--- config.mk ---
export PLATFORM = ihp-sg13g2
export DESIGN_NAME = counter_scheduler
export DESIGN_NICKNAME = d
export VERILOG_FILES = /design/src/rtl/counter_scheduler_pkg.sv /design/src/rtl/counter_scheduler_rr_arbiter.sv /design/src/rtl/counter_scheduler.sv
export SDC_FILE = /design/constraint.sdc
export NUM_CORES = 1
export LEC_CHECK = 0
export ABC_AREA = 1
export ABC_CLOCK_PERIOD_IN_PS = 2240
export BUFFER_PORTS_ARGS = -buffer_cell sg13g2_buf_4
export CAP_MARGIN = 5
export CORE_ASPECT_RATIO = 0.8
export CORE_MARGIN = 17
export CORE_UTILIZATION = 32
export CTS_BUF_LIST = sg13g2_buf_4 sg13g2_buf_8 sg13g2_buf_16
export CTS_CLUSTER_SIZE = 5
export DETAILED_ROUTE_END_ITERATION = 10
export PLACE_DENSITY = 0.56
export SKIP_LAST_GASP = 1
export SYNTH_ARGS = -nofsm -noshare
export SYNTH_HDL_FRONTEND = slang
export SYNTH_SLANG_ARGS = --single-unit
--- constraint.sdc ---
create_clock -name clk -period 2.24 [get_ports clk]
set_clock_uncertainty 0.2 [all_clocks]
set_input_delay 0.56 -clock clk [delete_from_list [all_inputs] [get_ports clk]]
set_output_delay 0.56 -clock clk [all_outputs]
set_load 0.01 [all_outputs]
--- src/rtl/counter_scheduler_pkg.sv ---
// Shared types and default sizes for the counter scheduler.
// Optional feature macro: CNT_SCHED_PAUSE_EN (adds a pause input to the top).
package cnt_sched_pkg;

    // Scheduler FSM states
    typedef enum logic [1:0] {
        IDLE  = 2'd0,
        GRANT = 2'd1,
        RUN   = 2'd2,
        DONE  = 2'd3
    } sched_state_t;

    // Default sizing used by the top and the arbiter
    localparam int CNT_W_DEF   = 4;
    localparam int NUM_REQ_DEF = 4;

endpackage

--- src/rtl/counter_scheduler_rr_arbiter.sv ---
// Combinational round-robin arbiter: picks the first requester after 'last',
// wrapping around, and returns both a one-hot grant and its index.
module rr_arbiter
    import cnt_sched_pkg::*;
#(
    parameter int NUM_REQ = NUM_REQ_DEF,
    parameter int IDX_W   = $clog2(NUM_REQ)
) (
    input  logic [NUM_REQ-1:0] req,
    input  logic [IDX_W-1:0]   last,
    output logic [NUM_REQ-1:0] gnt,
    output logic [IDX_W-1:0]   idx
);

    // Scan offsets 1..NUM_REQ from last; the first set request wins
    always_comb begin
        logic found;
        int   pos;
        gnt   = '0;
        idx   = last;
        found = 1'b0;
        pos   = 0;
        for (int k = 1; k <= NUM_REQ; k++) begin
            pos = int'(last) + k;
            if (pos >= NUM_REQ) begin
                pos = pos - NUM_REQ;
            end
            if (!found && req[pos]) begin
                found    = 1'b1;
                gnt[pos] = 1'b1;
                idx      = IDX_W'(pos);
            end
        end
    end

endmodule

--- src/rtl/counter_scheduler.sv ---
// Shares one CNT_W-bit up-counter among NUM_REQ requesters. Each granted
// requester receives a window in which the counter runs 0..req_len, then a
// one-cycle done pulse. Requesters are served in round-robin order.
// Optional feature macro: CNT_SCHED_PAUSE_EN (pause input: holds the counter
// in RUN and blocks new grants in IDLE; no effect in GRANT or DONE).
module counter_scheduler
    import cnt_sched_pkg::*;
#(
    parameter int NUM_REQ = NUM_REQ_DEF,
    parameter int CNT_W   = CNT_W_DEF,
    parameter int IDX_W   = $clog2(NUM_REQ)
) (
    input  logic                     clk,
    input  logic                     rst,
`ifdef CNT_SCHED_PAUSE_EN
    input  logic                     pause,
`endif
    input  logic [NUM_REQ-1:0]       req_valid,
    input  logic [NUM_REQ*CNT_W-1:0] req_len,
    output logic [NUM_REQ-1:0]       req_ready,
    output logic [NUM_REQ-1:0]       done,
    output logic                     busy,
    output logic [IDX_W-1:0]         owner,
    output logic [CNT_W-1:0]         count
);

    sched_state_t        r_state;
    logic [CNT_W-1:0]    r_count;
    logic [CNT_W-1:0]    r_target;
    logic [IDX_W-1:0]    r_owner;
    logic [IDX_W-1:0]    r_last;
    logic [NUM_REQ-1:0]  r_gnt_oh;
    logic [NUM_REQ-1:0]  r_ready;
    logic [NUM_REQ-1:0]  r_done;
    logic                r_busy;

    logic [NUM_REQ-1:0]  w_gnt;
    logic [IDX_W-1:0]    w_idx;
    logic                w_pause;
    logic                w_any_req;
    logic [CNT_W-1:0]    w_len_arr [NUM_REQ];

`ifdef CNT_SCHED_PAUSE_EN
    assign w_pause = pause;
`else
    assign w_pause = 1'b0;
`endif

    assign w_any_req = |req_valid;

    // Unpack the per-requester terminal counts
    for (genvar gi = 0; gi < NUM_REQ; gi++) begin : g_len
        assign w_len_arr[gi] = req_len[gi*CNT_W +: CNT_W];
    end

    rr_arbiter #(
        .NUM_REQ (NUM_REQ),
        .IDX_W   (IDX_W)
    ) u_arb (
        .req  (req_valid),
        .last (r_last),
        .gnt  (w_gnt),
        .idx  (w_idx)
    );

    // Scheduler FSM: grant, count the window, pulse done; all outputs registered
    always_ff @(posedge clk or negedge rst) begin
        if (!rst) begin
            r_state  <= IDLE;
            r_count  <= '0;
            r_target <= '0;
            r_owner  <= '0;
            r_last   <= IDX_W'(NUM_REQ - 1);
            r_gnt_oh <= '0;
            r_ready  <= '0;
            r_done   <= '0;
            r_busy   <= 1'b0;
        end else begin
            r_ready <= '0;
            r_done  <= '0;
            case (r_state)
                IDLE: begin
                    if (w_any_req && !w_pause) begin
                        // Target is latched here; later changes to req_len are ignored
                        r_owner  <= w_idx;
                        r_target <= w_len_arr[w_idx];
                        r_gnt_oh <= w_gnt;
                        r_ready  <= w_gnt;
                        r_busy   <= 1'b1;
                        r_state  <= GRANT;
                    end
                end
                GRANT: begin
                    r_count <= '0;
                    r_state <= RUN;
                end
                RUN: begin
                    if (!w_pause) begin
                        if (r_count == r_target) begin
                            // Counter stops at the target, so it never wraps
                            r_done  <= r_gnt_oh;
                            r_state <= DONE;
                        end else begin
                            r_count <= r_count + CNT_W'(1);
                        end
                    end
                end
                DONE: begin
                    r_last  <= r_owner;
                    r_busy  <= 1'b0;
                    r_state <= IDLE;
                end
                default: begin
                    r_state <= IDLE;
                    r_busy  <= 1'b0;
                end
            endcase
        end
    end

    assign req_ready = r_ready;
    assign done      = r_done;
    assign busy      = r_busy;
    assign owner     = r_owner;
    assign count     = r_count;

endmodule

==> metrics.log, run 1 <==
[metrics] result of the run: completed
[metrics] clock tree from TritonCTS: built
[metrics] netlist area before placement: 0.00301 mm^2
[metrics] # clock sinks: 27
[metrics] worst slew slack as a fraction of its limit: about nine tenths
[metrics] max cap viols: 0
[metrics] prevailing post-synth register cell: sg13g2_dfrbpq_1
[metrics] Die Footprint: 0.0172 mm^2
[metrics] FP Rows: 22
[metrics] number of storage elements in the synthesis netlist: 27
[metrics] DRC Markers: 0
[metrics] startpoint type of the worst setup path: flop
[metrics] Slew Limit Fails: 0
[metrics] Well-Tap Cells: 0
[metrics] hpwl dp: ~4500 um
[metrics] Initial Util: 33.5%
[metrics] R2R Setup Slk: 0.43 ns
[metrics] commonest non-fill, non-tap cell in the layout: sg13g2_nand2_1
[metrics] port buffer count: 36
[metrics] number of max-fanout violations in the final report: 0
[metrics] number of ports placed on the die boundary: 37
[metrics] CTS clock-pin slew for the worst setup and hold paths: 0.05 ns
[metrics] post-CTS setup buffer count: 0
[metrics] via count: around 1500
[metrics] layout net count: approximately 290
[metrics] nets in the synthesized netlist: 238
[metrics] die height: 121 um
[metrics] fraction of final layout cells sized beyond drive strength 1: 21.9%
[metrics] Post-Synthesis Cells: 216
[metrics] routed length per placed instance: 20.2 um
[metrics] horizontal die dimension: roughly 140 um
[metrics] Antenna Nets Post-Route: 0
[metrics] sequential area share after synthesis: 44.0%
[metrics] required time reported for the critical path endpoint: between 2 and 2.5 ns
[metrics] RSZ-0062 raised after global routing: false
[metrics] worst setup timing slack at the placement stage: 0.301 ns
[metrics] summed negative setup slack over all endpoints: 0 ns
[metrics] number of buffers between clock root and the deepest sink: 2
[metrics] Area growth, synth to finish: 18.8%
[metrics] Tot GR Track Use: 4.58%
[metrics] WL Metal2: roughly 2500 um
[metrics] worst hold-check path type: flop to flop
[metrics] worst ir drop on vdd: ~11 mV
[metrics] number of hold buffers added after CTS: 0
[metrics] transition at the pin with the smallest max-transition slack: 0.251 ns
[metrics] vias in the first global route: 1632
[metrics] Final Setup Violations: 0
[metrics] number of distinct library cell variants in the gate-level netlist after synthesis: 24
[metrics] f_max: between 500 and 600 MHz
[metrics] root buffer cell: sg13g2_buf_4
[metrics] final WL: 5370 um
[metrics] number of buffers added by the clock tree synthesis step: 5
[metrics] H-tree level count: 2
[metrics] power density normalized to cell area: 627 mW/mm^2
[metrics] Routed Metal3 length: 2850 um
[metrics] number of synthesis warnings: 1
[metrics] post-cts resize count: 0
[metrics] Filler Cell Count: 606
[metrics] type of the worst setup path: flop to flop
[metrics] largest fanout of any net on the critical path: 8
[metrics] Fin. Hold Viols: 0
[metrics] post-synthesis area per instance: around 14 um^2
[metrics] weighted congestion reported at the end of routability-driven placement: between 0.5 and 0.6
[metrics] final worst path period need: ~1.8 ns
[metrics] first-iteration detailed-routing DRC count: 45
[metrics] largest net degree at the start of global routing: 9
[metrics] setup ws final: 0.435 ns
[metrics] number of antenna violations at the first check in global routing: 0
[metrics] static leakage: 0.350 uW
[metrics] first-pass GRT wire length: about 9000 um
[metrics] worst hold margin: 0.0848 ns
[metrics] post-route fraction of the period consumed by the critical path: between 80% and 90%
[metrics] Arrival @ worst endpoint: 1.69 ns
[metrics] core outline area: 0.00898 mm^2
[metrics] Crit. End Element: flop
[metrics] per-cell via count in the routed design: 5.55
[metrics] global route total overflow: 0
[metrics] Metal4 wire length: 52 um
[metrics] commonest non-fill, non-tap cells in the layout: sg13g2_nand2_1, sg13g2_buf_4, sg13g2_dfrbpq_1
[metrics] Pre-Repair DR Iteration Count: 4
[metrics] clock insertion delay at the later pin of the skew report: 0.20 ns
[metrics] Antenna Diode Count: 0
flip-flops by register name, indices dropped and copies added (netlist names):
name,count
busy,1
r_state,2
owner,2
r_gnt_oh,4
r_last,2
done,4
req_ready,4
count,4
r_target,4
power breakdown:
group	switching [uW]	internal (uW)
clock	98.8	83.9
sequential	94.4	920
combinational	610	432
path summary, 6_finish.rpt:
path,depth (start not counted),end,startpoint
max,12,r_target[0]$_DFFE_PN0P_,r_last[0]$_DFFE_PN1P_
min,2,done[3]$_DFF_PN0_,r_gnt_oh[3]$_DFFE_PN0P_
max reg2reg,12,r_target[0]$_DFFE_PN0P_,r_last[0]$_DFFE_PN1P_
min reg2reg,2,done[3]$_DFF_PN0_,r_gnt_oh[3]$_DFFE_PN0P_
min in group asynchronous,1,req_ready[3]$_DFF_PN0_,rst
max in group asynchronous,3,r_gnt_oh[1]$_DFFE_PN0P_,rst
metal layers:
layer   GRT usage (%)  part of all wire [%]  vias up
Metal1              -                     -      814
Metal2           9.50                    46      643
Metal3           8.83                    53       14
Metal4              0                  0.97        0
Metal5              0                     0        -
cell type report:
cell class	count	area, um^2	share of cell area [%]
timing repair buffer	48	610	17.1
clock buffer	5	72.6	2.03
multi-input combinational	159	1410	39.6
sequential	27	1320	37.0
clock inverter	1	5.44	0.152
inverter	25	149	4.16
worst max-delay path, stage by stage (launching register included):
cell             delay (ns)
sg13g2_dfrbpq_1        0.34
sg13g2_buf_1           0.23
sg13g2_nand2_1         0.11
sg13g2_nand2_1         0.08
sg13g2_nand2_1         0.08
sg13g2_nand2_2         0.07
sg13g2_o21ai_1         0.10
sg13g2_nand2_2         0.05
sg13g2_nand2_2         0.08
sg13g2_buf_1           0.13
sg13g2_o21ai_1         0.11
sg13g2_a21oi_1         0.08
sg13g2_nand2_1         0.04
stage by stage:
stage / power, uW / util (%) / cells / instance area (um^2)
after CTS: 2260 / 39.8 / 265 / 3570
after global routing: 2440 / 39.8 / 265 / 3570
final: 2240 / 39.8 / 265 / 3570
after global placement: 2070 / 38.9 / 259 / 3490
after detailed placement: 2080 / 38.9 / 259 / 3490
after floorplan: 1820 / - / 216 / 3010
cell families (layout without fill, tap and decap cells):
logic type / after synthesis / after routing / share of synthesized area, %
flip-flops: 27 / 27 / 44.0
AND/OR/NAND/NOR: 125 / 125 / 34.9
XOR/XNOR: 7 / 7 / 3.38
AO/OA/AOI/OAI: 27 / 27 / 8.75
buffers and inverters: 30 / 79 / 9.05
cell usage after synthesis (3+ instances only):
library cell     count  area (um^2)
sg13g2_nand3_1      17          154
sg13g2_nand2b_1      6         54.4
sg13g2_nand4_1       5         54.4
sg13g2_xnor2_1       5         72.6
sg13g2_nor2_1       20          145
sg13g2_dfrbpq_1     27         1320
sg13g2_buf_8         3         70.8
sg13g2_nor2_2        4         43.5
sg13g2_a21oi_1       7         63.5
sg13g2_o21ai_1      16          145
sg13g2_nor2b_1       4         36.3
sg13g2_nor3_1        3         27.2
sg13g2_nand2_1      53          385
sg13g2_nand2_2      10          109
sg13g2_inv_1        24          131
No activity file was read; power rests on OpenSTA's default activity.
==> run 2: changes to the inputs <==
--- a/config.mk
+++ b/config.mk
@@ -6,7 +6,7 @@
 export NUM_CORES = 1
 export LEC_CHECK = 0
 export ABC_AREA = 1
-export ABC_CLOCK_PERIOD_IN_PS = 2240
+export ABC_CLOCK_PERIOD_IN_PS = 1750
 export BUFFER_PORTS_ARGS = -buffer_cell sg13g2_buf_4
 export CAP_MARGIN = 5
 export CORE_ASPECT_RATIO = 0.8
==> constraint.sdc (replaced) <==
create_clock -name clk -period 1.75 [get_ports clk]
set_clock_uncertainty 0.2 [all_clocks]
set_input_delay 0.4375 -clock clk [delete_from_list [all_inputs] [get_ports clk]]
set_output_delay 0.4375 -clock clk [all_outputs]
set_load 0.01 [all_outputs]
==> metrics.log, run 2 (synthesis gave the netlist of run 1 again) <==
[metrics] result of the run: completed
[metrics] sequential power share: 44.8% (-0.5 points)
[metrics] Worst Reg-to-Reg Cells: 12 (unchanged)
[metrics] required time reported for the critical path endpoint: 1.63 ns (-0.49 ns)
[metrics] layout net count: 297 (+3.1%)
[metrics] die height: 121 um (unchanged)
[metrics] NetSw: 1030 uW (+28%)
[metrics] Pre-Repair DR Iteration Count: 4 (unchanged)
[metrics] R2R Setup Slk: 0.21 ns (-0.22 ns)
[metrics] number of cells traversed by the worst hold path: 2 (unchanged)
[metrics] vias in the first global route: 1562 (-4.3%)
[metrics] Slew Limit Fails: 0 (unchanged)
[metrics] commonest non-fill, non-tap cells in the layout: sg13g2_nand2_1, sg13g2_buf_4, sg13g2_dfrbpq_1
[metrics] number of hold buffers added after CTS: 0 (unchanged)
[metrics] type of the worst setup path: flop to flop
[metrics] max cap viols: 0 (unchanged)
[metrics] startpoint type of the worst setup path: flop
[metrics] Tot Pwr: 2910 uW (+30%)
[metrics] endpoint of the worst hold-timing path: done[3]$_DFF_PN0_
[metrics] Antenna Diode Count: 0 (unchanged)
[metrics] fraction of power spent switching nets: 35.3% (-0.51 points)
[metrics] worst hold-check path type: flop to flop
[metrics] post-route fraction of the period consumed by the critical path: 87.9% (+7.4 points)
[metrics] Area growth, synth to finish: 21.6%
[metrics] Antenna Nets Post-Route: 0 (unchanged)
[metrics] CTS clock-pin slew for the worst setup and hold paths: 0.05 ns (about the same)
[metrics] Arrival @ worst endpoint: 1.42 ns (-0.27 ns)
[metrics] global route total overflow: 0 (unchanged)
[metrics] largest net degree at the start of global routing: 9 (unchanged)
[metrics] number of antenna violations at the first check in global routing: 0 (unchanged)
[metrics] RSZ-0062 raised after global routing: false
[metrics] commonest non-fill, non-tap cell in the layout: sg13g2_nand2_1
[metrics] worst hold margin: 0.0799 ns (-0.00496 ns)
[metrics] horizontal die dimension: 142 um (unchanged)
[metrics] number of max-fanout violations in the final report: 0 (unchanged)
[metrics] combinational group share of total power: 47.2% (+0.7 points)
[metrics] Die Footprint: 0.0172 mm^2 (unchanged)
[metrics] DRC Markers: 0 (unchanged)
[metrics] number of buffers between clock root and the deepest sink: 2 (unchanged)
[metrics] area taken by flip-flops and latches: 0.00132 mm^2 (+0.14%)
[metrics] multi-input gate area in the final layout: 0.00141 mm^2 (unchanged)
[metrics] final WL: 5290 um (-1.3%)
[metrics] Initial Util: 33.5% (unchanged)
[metrics] post-cts resize count: 0 (unchanged)
[metrics] Tot GR Track Use: 4.42% (-0.15 points)
[metrics] Critical R2R Launch: r_last[0]$_DFFE_PN1P_
[metrics] worst ir drop on vdd: 8.25 mV (-22%)
[metrics] hpwl dp: 4380 um (-1.6%)
[metrics] Reg2Reg Capture Point: r_target[2]$_DFFE_PN0P_
[metrics] clock tree from TritonCTS: built
[metrics] number of ports placed on the die boundary: 37 (unchanged)
[metrics] post-CTS setup buffer count: 0 (unchanged)
[metrics] FP Rows: 22 (unchanged)
[metrics] weighted congestion reported at the end of routability-driven placement: 0.512 (-0.35%)
[metrics] number of buffers added by the clock tree synthesis step: 5 (unchanged)
[metrics] Filler Cell Count: 588 (-3.0%)
[metrics] Clock power frac: 8.0% (-0.2 points)
[metrics] final worst path period need: 1.54 ns (-0.266 ns)
[metrics] first-pass GRT wire length: 8850 um (-2.1%)
[metrics] worst slew slack as a fraction of its limit: 90.6% (+0.65 points)
[metrics] via count: 1462 (-0.61%)
[metrics] fraction of final layout cells sized beyond drive strength 1: 22.3% (+0.38 points)
[metrics] total internal power: 1880 uW (+31%)
[metrics] Well-Tap Cells: 0 (unchanged)
[metrics] per-cell via count in the routed design: 5.34 (-3.9%)
[metrics] transition at the pin with the smallest max-transition slack: 0.235 ns (-0.0162 ns)
[metrics] routed length per placed instance: 19.3 um (-4.6%)
[metrics] # clock sinks: 27 (unchanged)
[metrics] port buffer count: 36 (unchanged)
[metrics] clock insertion delay at the later pin of the skew report: 0.19 ns (about the same)
[metrics] final non-filler cell area: 0.00366 mm^2 (+2.4%)
[metrics] Post-Place Cell Area: 0.00358 mm^2 (+2.4%)
[metrics] f_max: 650 MHz (+17%)
[metrics] root buffer cell: sg13g2_buf_4
[metrics] static leakage: 0.348 uW (-0.52%)
[metrics] startpoint of the most critical hold path: r_gnt_oh[3]$_DFFE_PN0P_
[metrics] Final Setup Violations: 0 (unchanged)
[metrics] H-tree level count: 2 (unchanged)
[metrics] summed negative setup slack over all endpoints: 0 ns (unchanged)
[metrics] power density normalized to cell area: 795 mW/mm^2 (+27%)
[metrics] first-iteration detailed-routing DRC count: 44 (-2.2%)
[metrics] largest fanout of any net on the critical path: 8 (unchanged)
[metrics] Fin. Hold Viols: 0 (unchanged)
[metrics] Crit. End Element: flop
[metrics] core outline area: 0.00898 mm^2 (unchanged)
-- run 2: layer usage --
layer | global-route usage [%] | wire [um]
Metal4 | 0 | 29
Metal3 | 8.29 | 2700
Metal5 | 0 | 0
Metal2 | 9.50 | 2560
-- run 2: worst max path at each step --
stage / startpoint / endpoint / cells past startpoint
3_5_place_dp: req_valid[0] / r_target[2]$_DFFE_PN0P_ / 13
2_1_floorplan: req_valid[0] / r_target[3]$_DFFE_PN0P_ / 13
3_3_place_gp: req_valid[0] / r_gnt_oh[3]$_DFFE_PN0P_ / 13
4_1_cts: r_last[0]$_DFFE_PN1P_ / r_target[2]$_DFFE_PN0P_ / 11
6_report: r_last[0]$_DFFE_PN1P_ / r_target[2]$_DFFE_PN0P_ / 12
5_1_grt: r_last[0]$_DFFE_PN1P_ / r_target[2]$_DFFE_PN0P_ / 12
-- run 2: critical path, stage by stage (launching register included) --
cell             delay, ns
sg13g2_dfrbpq_2       0.24
sg13g2_buf_8          0.11
sg13g2_nor2_1         0.10
sg13g2_nor2_2         0.07
sg13g2_nand2_2        0.04
sg13g2_nand2_2        0.07
sg13g2_o21ai_1        0.17
sg13g2_nand2_2        0.10
sg13g2_nand2_2        0.08
sg13g2_nor2_1         0.04
sg13g2_nor3_1         0.10
sg13g2_o21ai_1        0.07
sg13g2_nand2_1        0.04
-- run 2: metrics by stage --
stage	setup slack, ns	util, %	std cells
finish	0.211	40.7	274
global route	0.0274	40.7	274
CTS	0.140	40.7	274
detailed placement	0.0396	39.8	268
global placement	0.0513	39.8	268
floorplan	0.222	-	216
-- run 2: final cells by class --
cell class                 count  share of cell area, %
clock buffer                   5                   1.98
multi-input combinational    159                   38.6
clock inverter                 1                  0.149
timing repair buffer          57                   18.9
inverter                      25                   4.07
sequential                    27                   36.2
-- run 2: power by group through the flow --
stage | registers [uW] | clock network [uW] | logic, uW
after floorplan | 1300 | 0 | 1030
after global placement | 1320 | 0 | 1390
after detailed placement | 1320 | 0 | 1390
after CTS | 1310 | 240 | 1390
after global routing | 1330 | 263 | 1580
final | 1300 | 231 | 1370
==> run 3: changes to the inputs <==
--- a/config.mk
+++ b/config.mk
@@ -19,4 +19,5 @@
 export SKIP_LAST_GASP = 1
 export SYNTH_ARGS = -nofsm -noshare
 export SYNTH_HDL_FRONTEND = slang
+export SYNTH_HIERARCHICAL = 1
 export SYNTH_SLANG_ARGS = --single-unit
==> metrics.log, run 3 <==
[metrics] number of buffers between clock root and the deepest sink: 2 (unchanged)
[metrics] worst setup timing slack at the placement stage: -0.0724 ns (-0.112 ns)
[metrics] Antenna Nets Post-Route: 0 (unchanged)
[metrics] result of the run: completed
[metrics] proportion of netlist area held by the largest area contributor: 44.3% (+0.35 points)
[metrics] core outline area: 0.00894 mm^2 (-0.44%)
[metrics] number of buffers added by the clock tree synthesis step: 5 (unchanged)
[metrics] number of synthesis warnings: 4 (+3)
[metrics] commonest non-fill, non-tap cell in the layout: sg13g2_nand2_1
[metrics] static leakage: 0.334 uW (-4.0%)
[metrics] H-tree level count: 2 (unchanged)
[metrics] CTS clock-pin slew for the worst setup and hold paths: 0.05 ns (about the same)
[metrics] clock insertion delay at the later pin of the skew report: 0.19 ns (about the same)
[metrics] Area growth, synth to finish: 29.2%
[metrics] summed negative setup slack over all endpoints: 0 ns (unchanged)
[metrics] placed cell count: 287 (+7.1%)
[metrics] Final Setup Violations: 0 (unchanged)
[metrics] post-route fraction of the period consumed by the critical path: 91.3% (+3.3 points)
[metrics] combinational group share of total power: 52.8% (+5.6 points)
[metrics] nets in the synthesized netlist: 244 (+2.5%)
[metrics] startpoint type of the worst setup path: flop
[metrics] per-cell via count in the routed design: 5.22 (-2.1%)
[metrics] Post-Synthesis Cells: 222 (+2.8%)
[metrics] number of hold buffers added after CTS: 0 (unchanged)
[metrics] horizontal die dimension: 142 um (-0.30%)
[metrics] largest net degree at the start of global routing: 9 (unchanged)
[metrics] Clock power frac: 7.1% (-0.9 points)
[metrics] prevailing post-synth register cell: sg13g2_dfrbpq_1
[metrics] max cap viols: 0 (unchanged)
[metrics] transition at the pin with the smallest max-transition slack: 0.199 ns (-0.0360 ns)
[metrics] Synth area leader: sg13g2_dfrbpq_1
[metrics] Initial Util: 33.4% (-0.11 points)
[metrics] vias in the first global route: 1648 (+5.5%)
[metrics] final instance count without filler cells: 296 (+8.0%)
[metrics] number of max-fanout violations in the final report: 0 (unchanged)
[metrics] Fin. Hold Viols: 0 (unchanged)
[metrics] required time reported for the critical path endpoint: 1.62 ns (about the same)
[metrics] commonest non-fill, non-tap cells in the layout: sg13g2_nand2_1, sg13g2_buf_4, sg13g2_buf_1
[metrics] ranking of synthesized cells by area: sg13g2_dfrbpq_1, sg13g2_nand2_1, sg13g2_nand3_1, sg13g2_nor2_1, sg13g2_o21ai_1
[metrics] first-pass GRT wire length: 9170 um (+3.6%)
[metrics] worst ir drop on vdd: 21.8 mV (+160%)
[metrics] setup ws final: 0.153 ns (-0.0578 ns)
[metrics] Antenna Diode Count: 0 (unchanged)
[metrics] number of antenna violations at the first check in global routing: 0 (unchanged)
[metrics] global route total overflow: 0 (unchanged)
[metrics] Crit. End Element: flop
[metrics] Die Footprint: 0.0171 mm^2 (-0.58%)
[metrics] top post-synthesis cells by count: sg13g2_nand2_1, sg13g2_dfrbpq_1, sg13g2_nor2_1
[metrics] sequential area share after synthesis: 44.3% (+0.35 points)
[metrics] RSZ-0062 raised after global routing: false
[metrics] NetSw: 1180 uW (+15%)
[metrics] port buffer count: 36 (unchanged)
[metrics] sequential power share: 40.1% (-4.7 points)
[metrics] routed length per placed instance: 18.7 um (-3.4%)
[metrics] Tot GR Track Use: 4.67% (+0.24 points)
[metrics] most frequently used cell type in the post-synthesis netlist: sg13g2_nand2_1
[metrics] worst hold margin: 0.0731 ns (-0.00671 ns)
[metrics] total internal power: 2040 uW (+8.4%)
[metrics] Well-Tap Cells: 0 (unchanged)
[metrics] clock tree from TritonCTS: built
[metrics] final WL: 5530 um (+4.4%)
[metrics] FP Rows: 22 (unchanged)
[metrics] number of storage elements in the synthesis netlist: 27 (unchanged)
[metrics] worst slew slack as a fraction of its limit: 92.1% (+1.4 points)
[metrics] multi-input gate area in the final layout: 0.00150 mm^2 (+6.4%)
[metrics] number of distinct library cell variants in the gate-level netlist after synthesis: 19 (-21%)
[metrics] f_max: 626 MHz (-3.6%)
[metrics] first-iteration detailed-routing DRC count: 50 (+14%)
[metrics] worst hold-check path type: flop to flop
[metrics] area taken by flip-flops and latches: 0.00132 mm^2 (unchanged)
[metrics] fraction of final layout cells sized beyond drive strength 1: 23.6% (+1.4 points)
[metrics] via count: 1546 (+5.7%)
[metrics] Arrival @ worst endpoint: 1.47 ns (+0.05 ns)
[metrics] Pre-Repair DR Iteration Count: 4 (unchanged)
[metrics] fraction of power spent switching nets: 36.7% (+1.4 points)
[metrics] Tot Pwr: 3220 uW (+11%)
[metrics] root buffer cell: sg13g2_buf_4
[metrics] largest fanout of any net on the critical path: 8 (unchanged)
[metrics] netlist area before placement: 0.00298 mm^2 (-0.78%)
[metrics] # clock sinks: 27 (unchanged)
[metrics] DRC Markers: 0 (unchanged)
[metrics] Filler Cell Count: 581 (-1.2%)
[metrics] layout net count: 319 (+7.4%)
[metrics] Slew Limit Fails: 0 (unchanged)
[metrics] weighted congestion reported at the end of routability-driven placement: 0.554 (+8.1%)
[metrics] type of the worst setup path: flop to flop
[metrics] post-synthesis area per instance: 13.4 um^2 (-3.5%)
[metrics] die height: 120 um (-0.28%)
[metrics] hpwl dp: 4540 um (+3.5%)
[metrics] final worst path period need: 1.60 ns (+0.0578 ns)
[metrics] power density normalized to cell area: 835 mW/mm^2 (+5.0%)
[metrics] number of ports placed on the die boundary: 37 (unchanged)
## run 3: changes by cell type in the layout (fill, tap and decap cells not counted), sizes merged, moves of 2 or more
cell and delta:
a21o +5, nand2b -5, a21oi +4, nor2 +2
nand3 +3, nand3b -2, nor2b +5, nand4 -5
xnor2 +3, buf +14
## run 3: power by group through the flow
stage	combinational, uW	sequential (uW)	clock [uW]
6_report	1700	1290	229
5_1_grt	1930	1320	262
4_1_cts	1650	1290	240
3_5_place_dp	1650	1300	0
3_3_place_gp	1640	1300	0
2_1_floorplan	1110	1300	0
## run 3: final timing paths
check,slack [ns],cells past startpoint,to,startpoint
setup reg to reg,0.15,16,r_target[2]$_DFFE_PN0P_,r_last[0]$_DFFE_PN1P_
min in group asynchronous,0.25,1,r_gnt_oh[3]$_DFFE_PN0P_,rst
hold / removal,0.07,1,done[1]$_DFF_PN0_,r_gnt_oh[1]$_DFFE_PN0P_
max in group asynchronous,0.84,2,done[0]$_DFF_PN0_,rst
setup / recovery,0.15,16,r_target[2]$_DFFE_PN0P_,r_last[0]$_DFFE_PN1P_
hold reg to reg,0.07,1,done[1]$_DFF_PN0_,r_gnt_oh[1]$_DFFE_PN0P_
## run 3: through the flow
stage                     cell area [um^2]  utilization (%)
final                                 3860             43.1
after detailed placement              3720             41.6
after global placement                3720             41.6
after floorplan                       2980                -
after global routing                  3860             43.1
after CTS                             3800             42.5
## run 3: logic make-up after synthesis
kind of cell / after synthesis / share of synthesized area (%)
and+or+nand+nor: 121 / 32.5
DFF: 27 / 44.3
buffers and inverters: 28 / 6.32
xor gates and xnor gates: 11 / 5.35
AOI/OAI and AO/OA: 35 / 11.5
## run 3: critical path, cell delays in order (launching register included)
cell and delay (ns):
sg13g2_dfrbpq_2 0.20, sg13g2_inv_2 0.04, sg13g2_buf_8 0.08, sg13g2_buf_2 0.08, sg13g2_nand2_1 0.04, sg13g2_nand2_1 0.05
sg13g2_nand2_1 0.05, sg13g2_nand2_2 0.07, sg13g2_nor2_2 0.09, sg13g2_nand2_2 0.05, sg13g2_nand2_1 0.04, sg13g2_nand3_1 0.10
sg13g2_inv_2 0.09, sg13g2_o21ai_1 0.06, sg13g2_o21ai_1 0.12, sg13g2_nand2_1 0.07, sg13g2_o21ai_1 0.04
## run 3: cell type report
class	instances	share of cell area (%)
multi-input combinational	167	39.0
inverter	25	3.95
clock buffer	5	1.88
sequential	27	34.3
timing repair buffer	71	20.7
clock inverter	1	0.141
## run 3: timing repair
action / in CTS / in global routing
resized for setup: 0 / 13
setup buffers: 0 / 3
endpoints found under the setup margin: 0 / 10
## run 3: layer usage
| layer | wire [um] | vias up | global-route usage [%] | share of wire [%] |
|---|---|---|---|---|
| Metal5 | 0 | - | 0 | 0 |
| Metal3 | 2820 | 8 | 8.49 | 51 |
| Metal4 | 30 | 0 | 0 | 0.54 |
| Metal2 | 2670 | 658 | 10.3 | 48 |
| Metal1 | - | 880 | - | - |
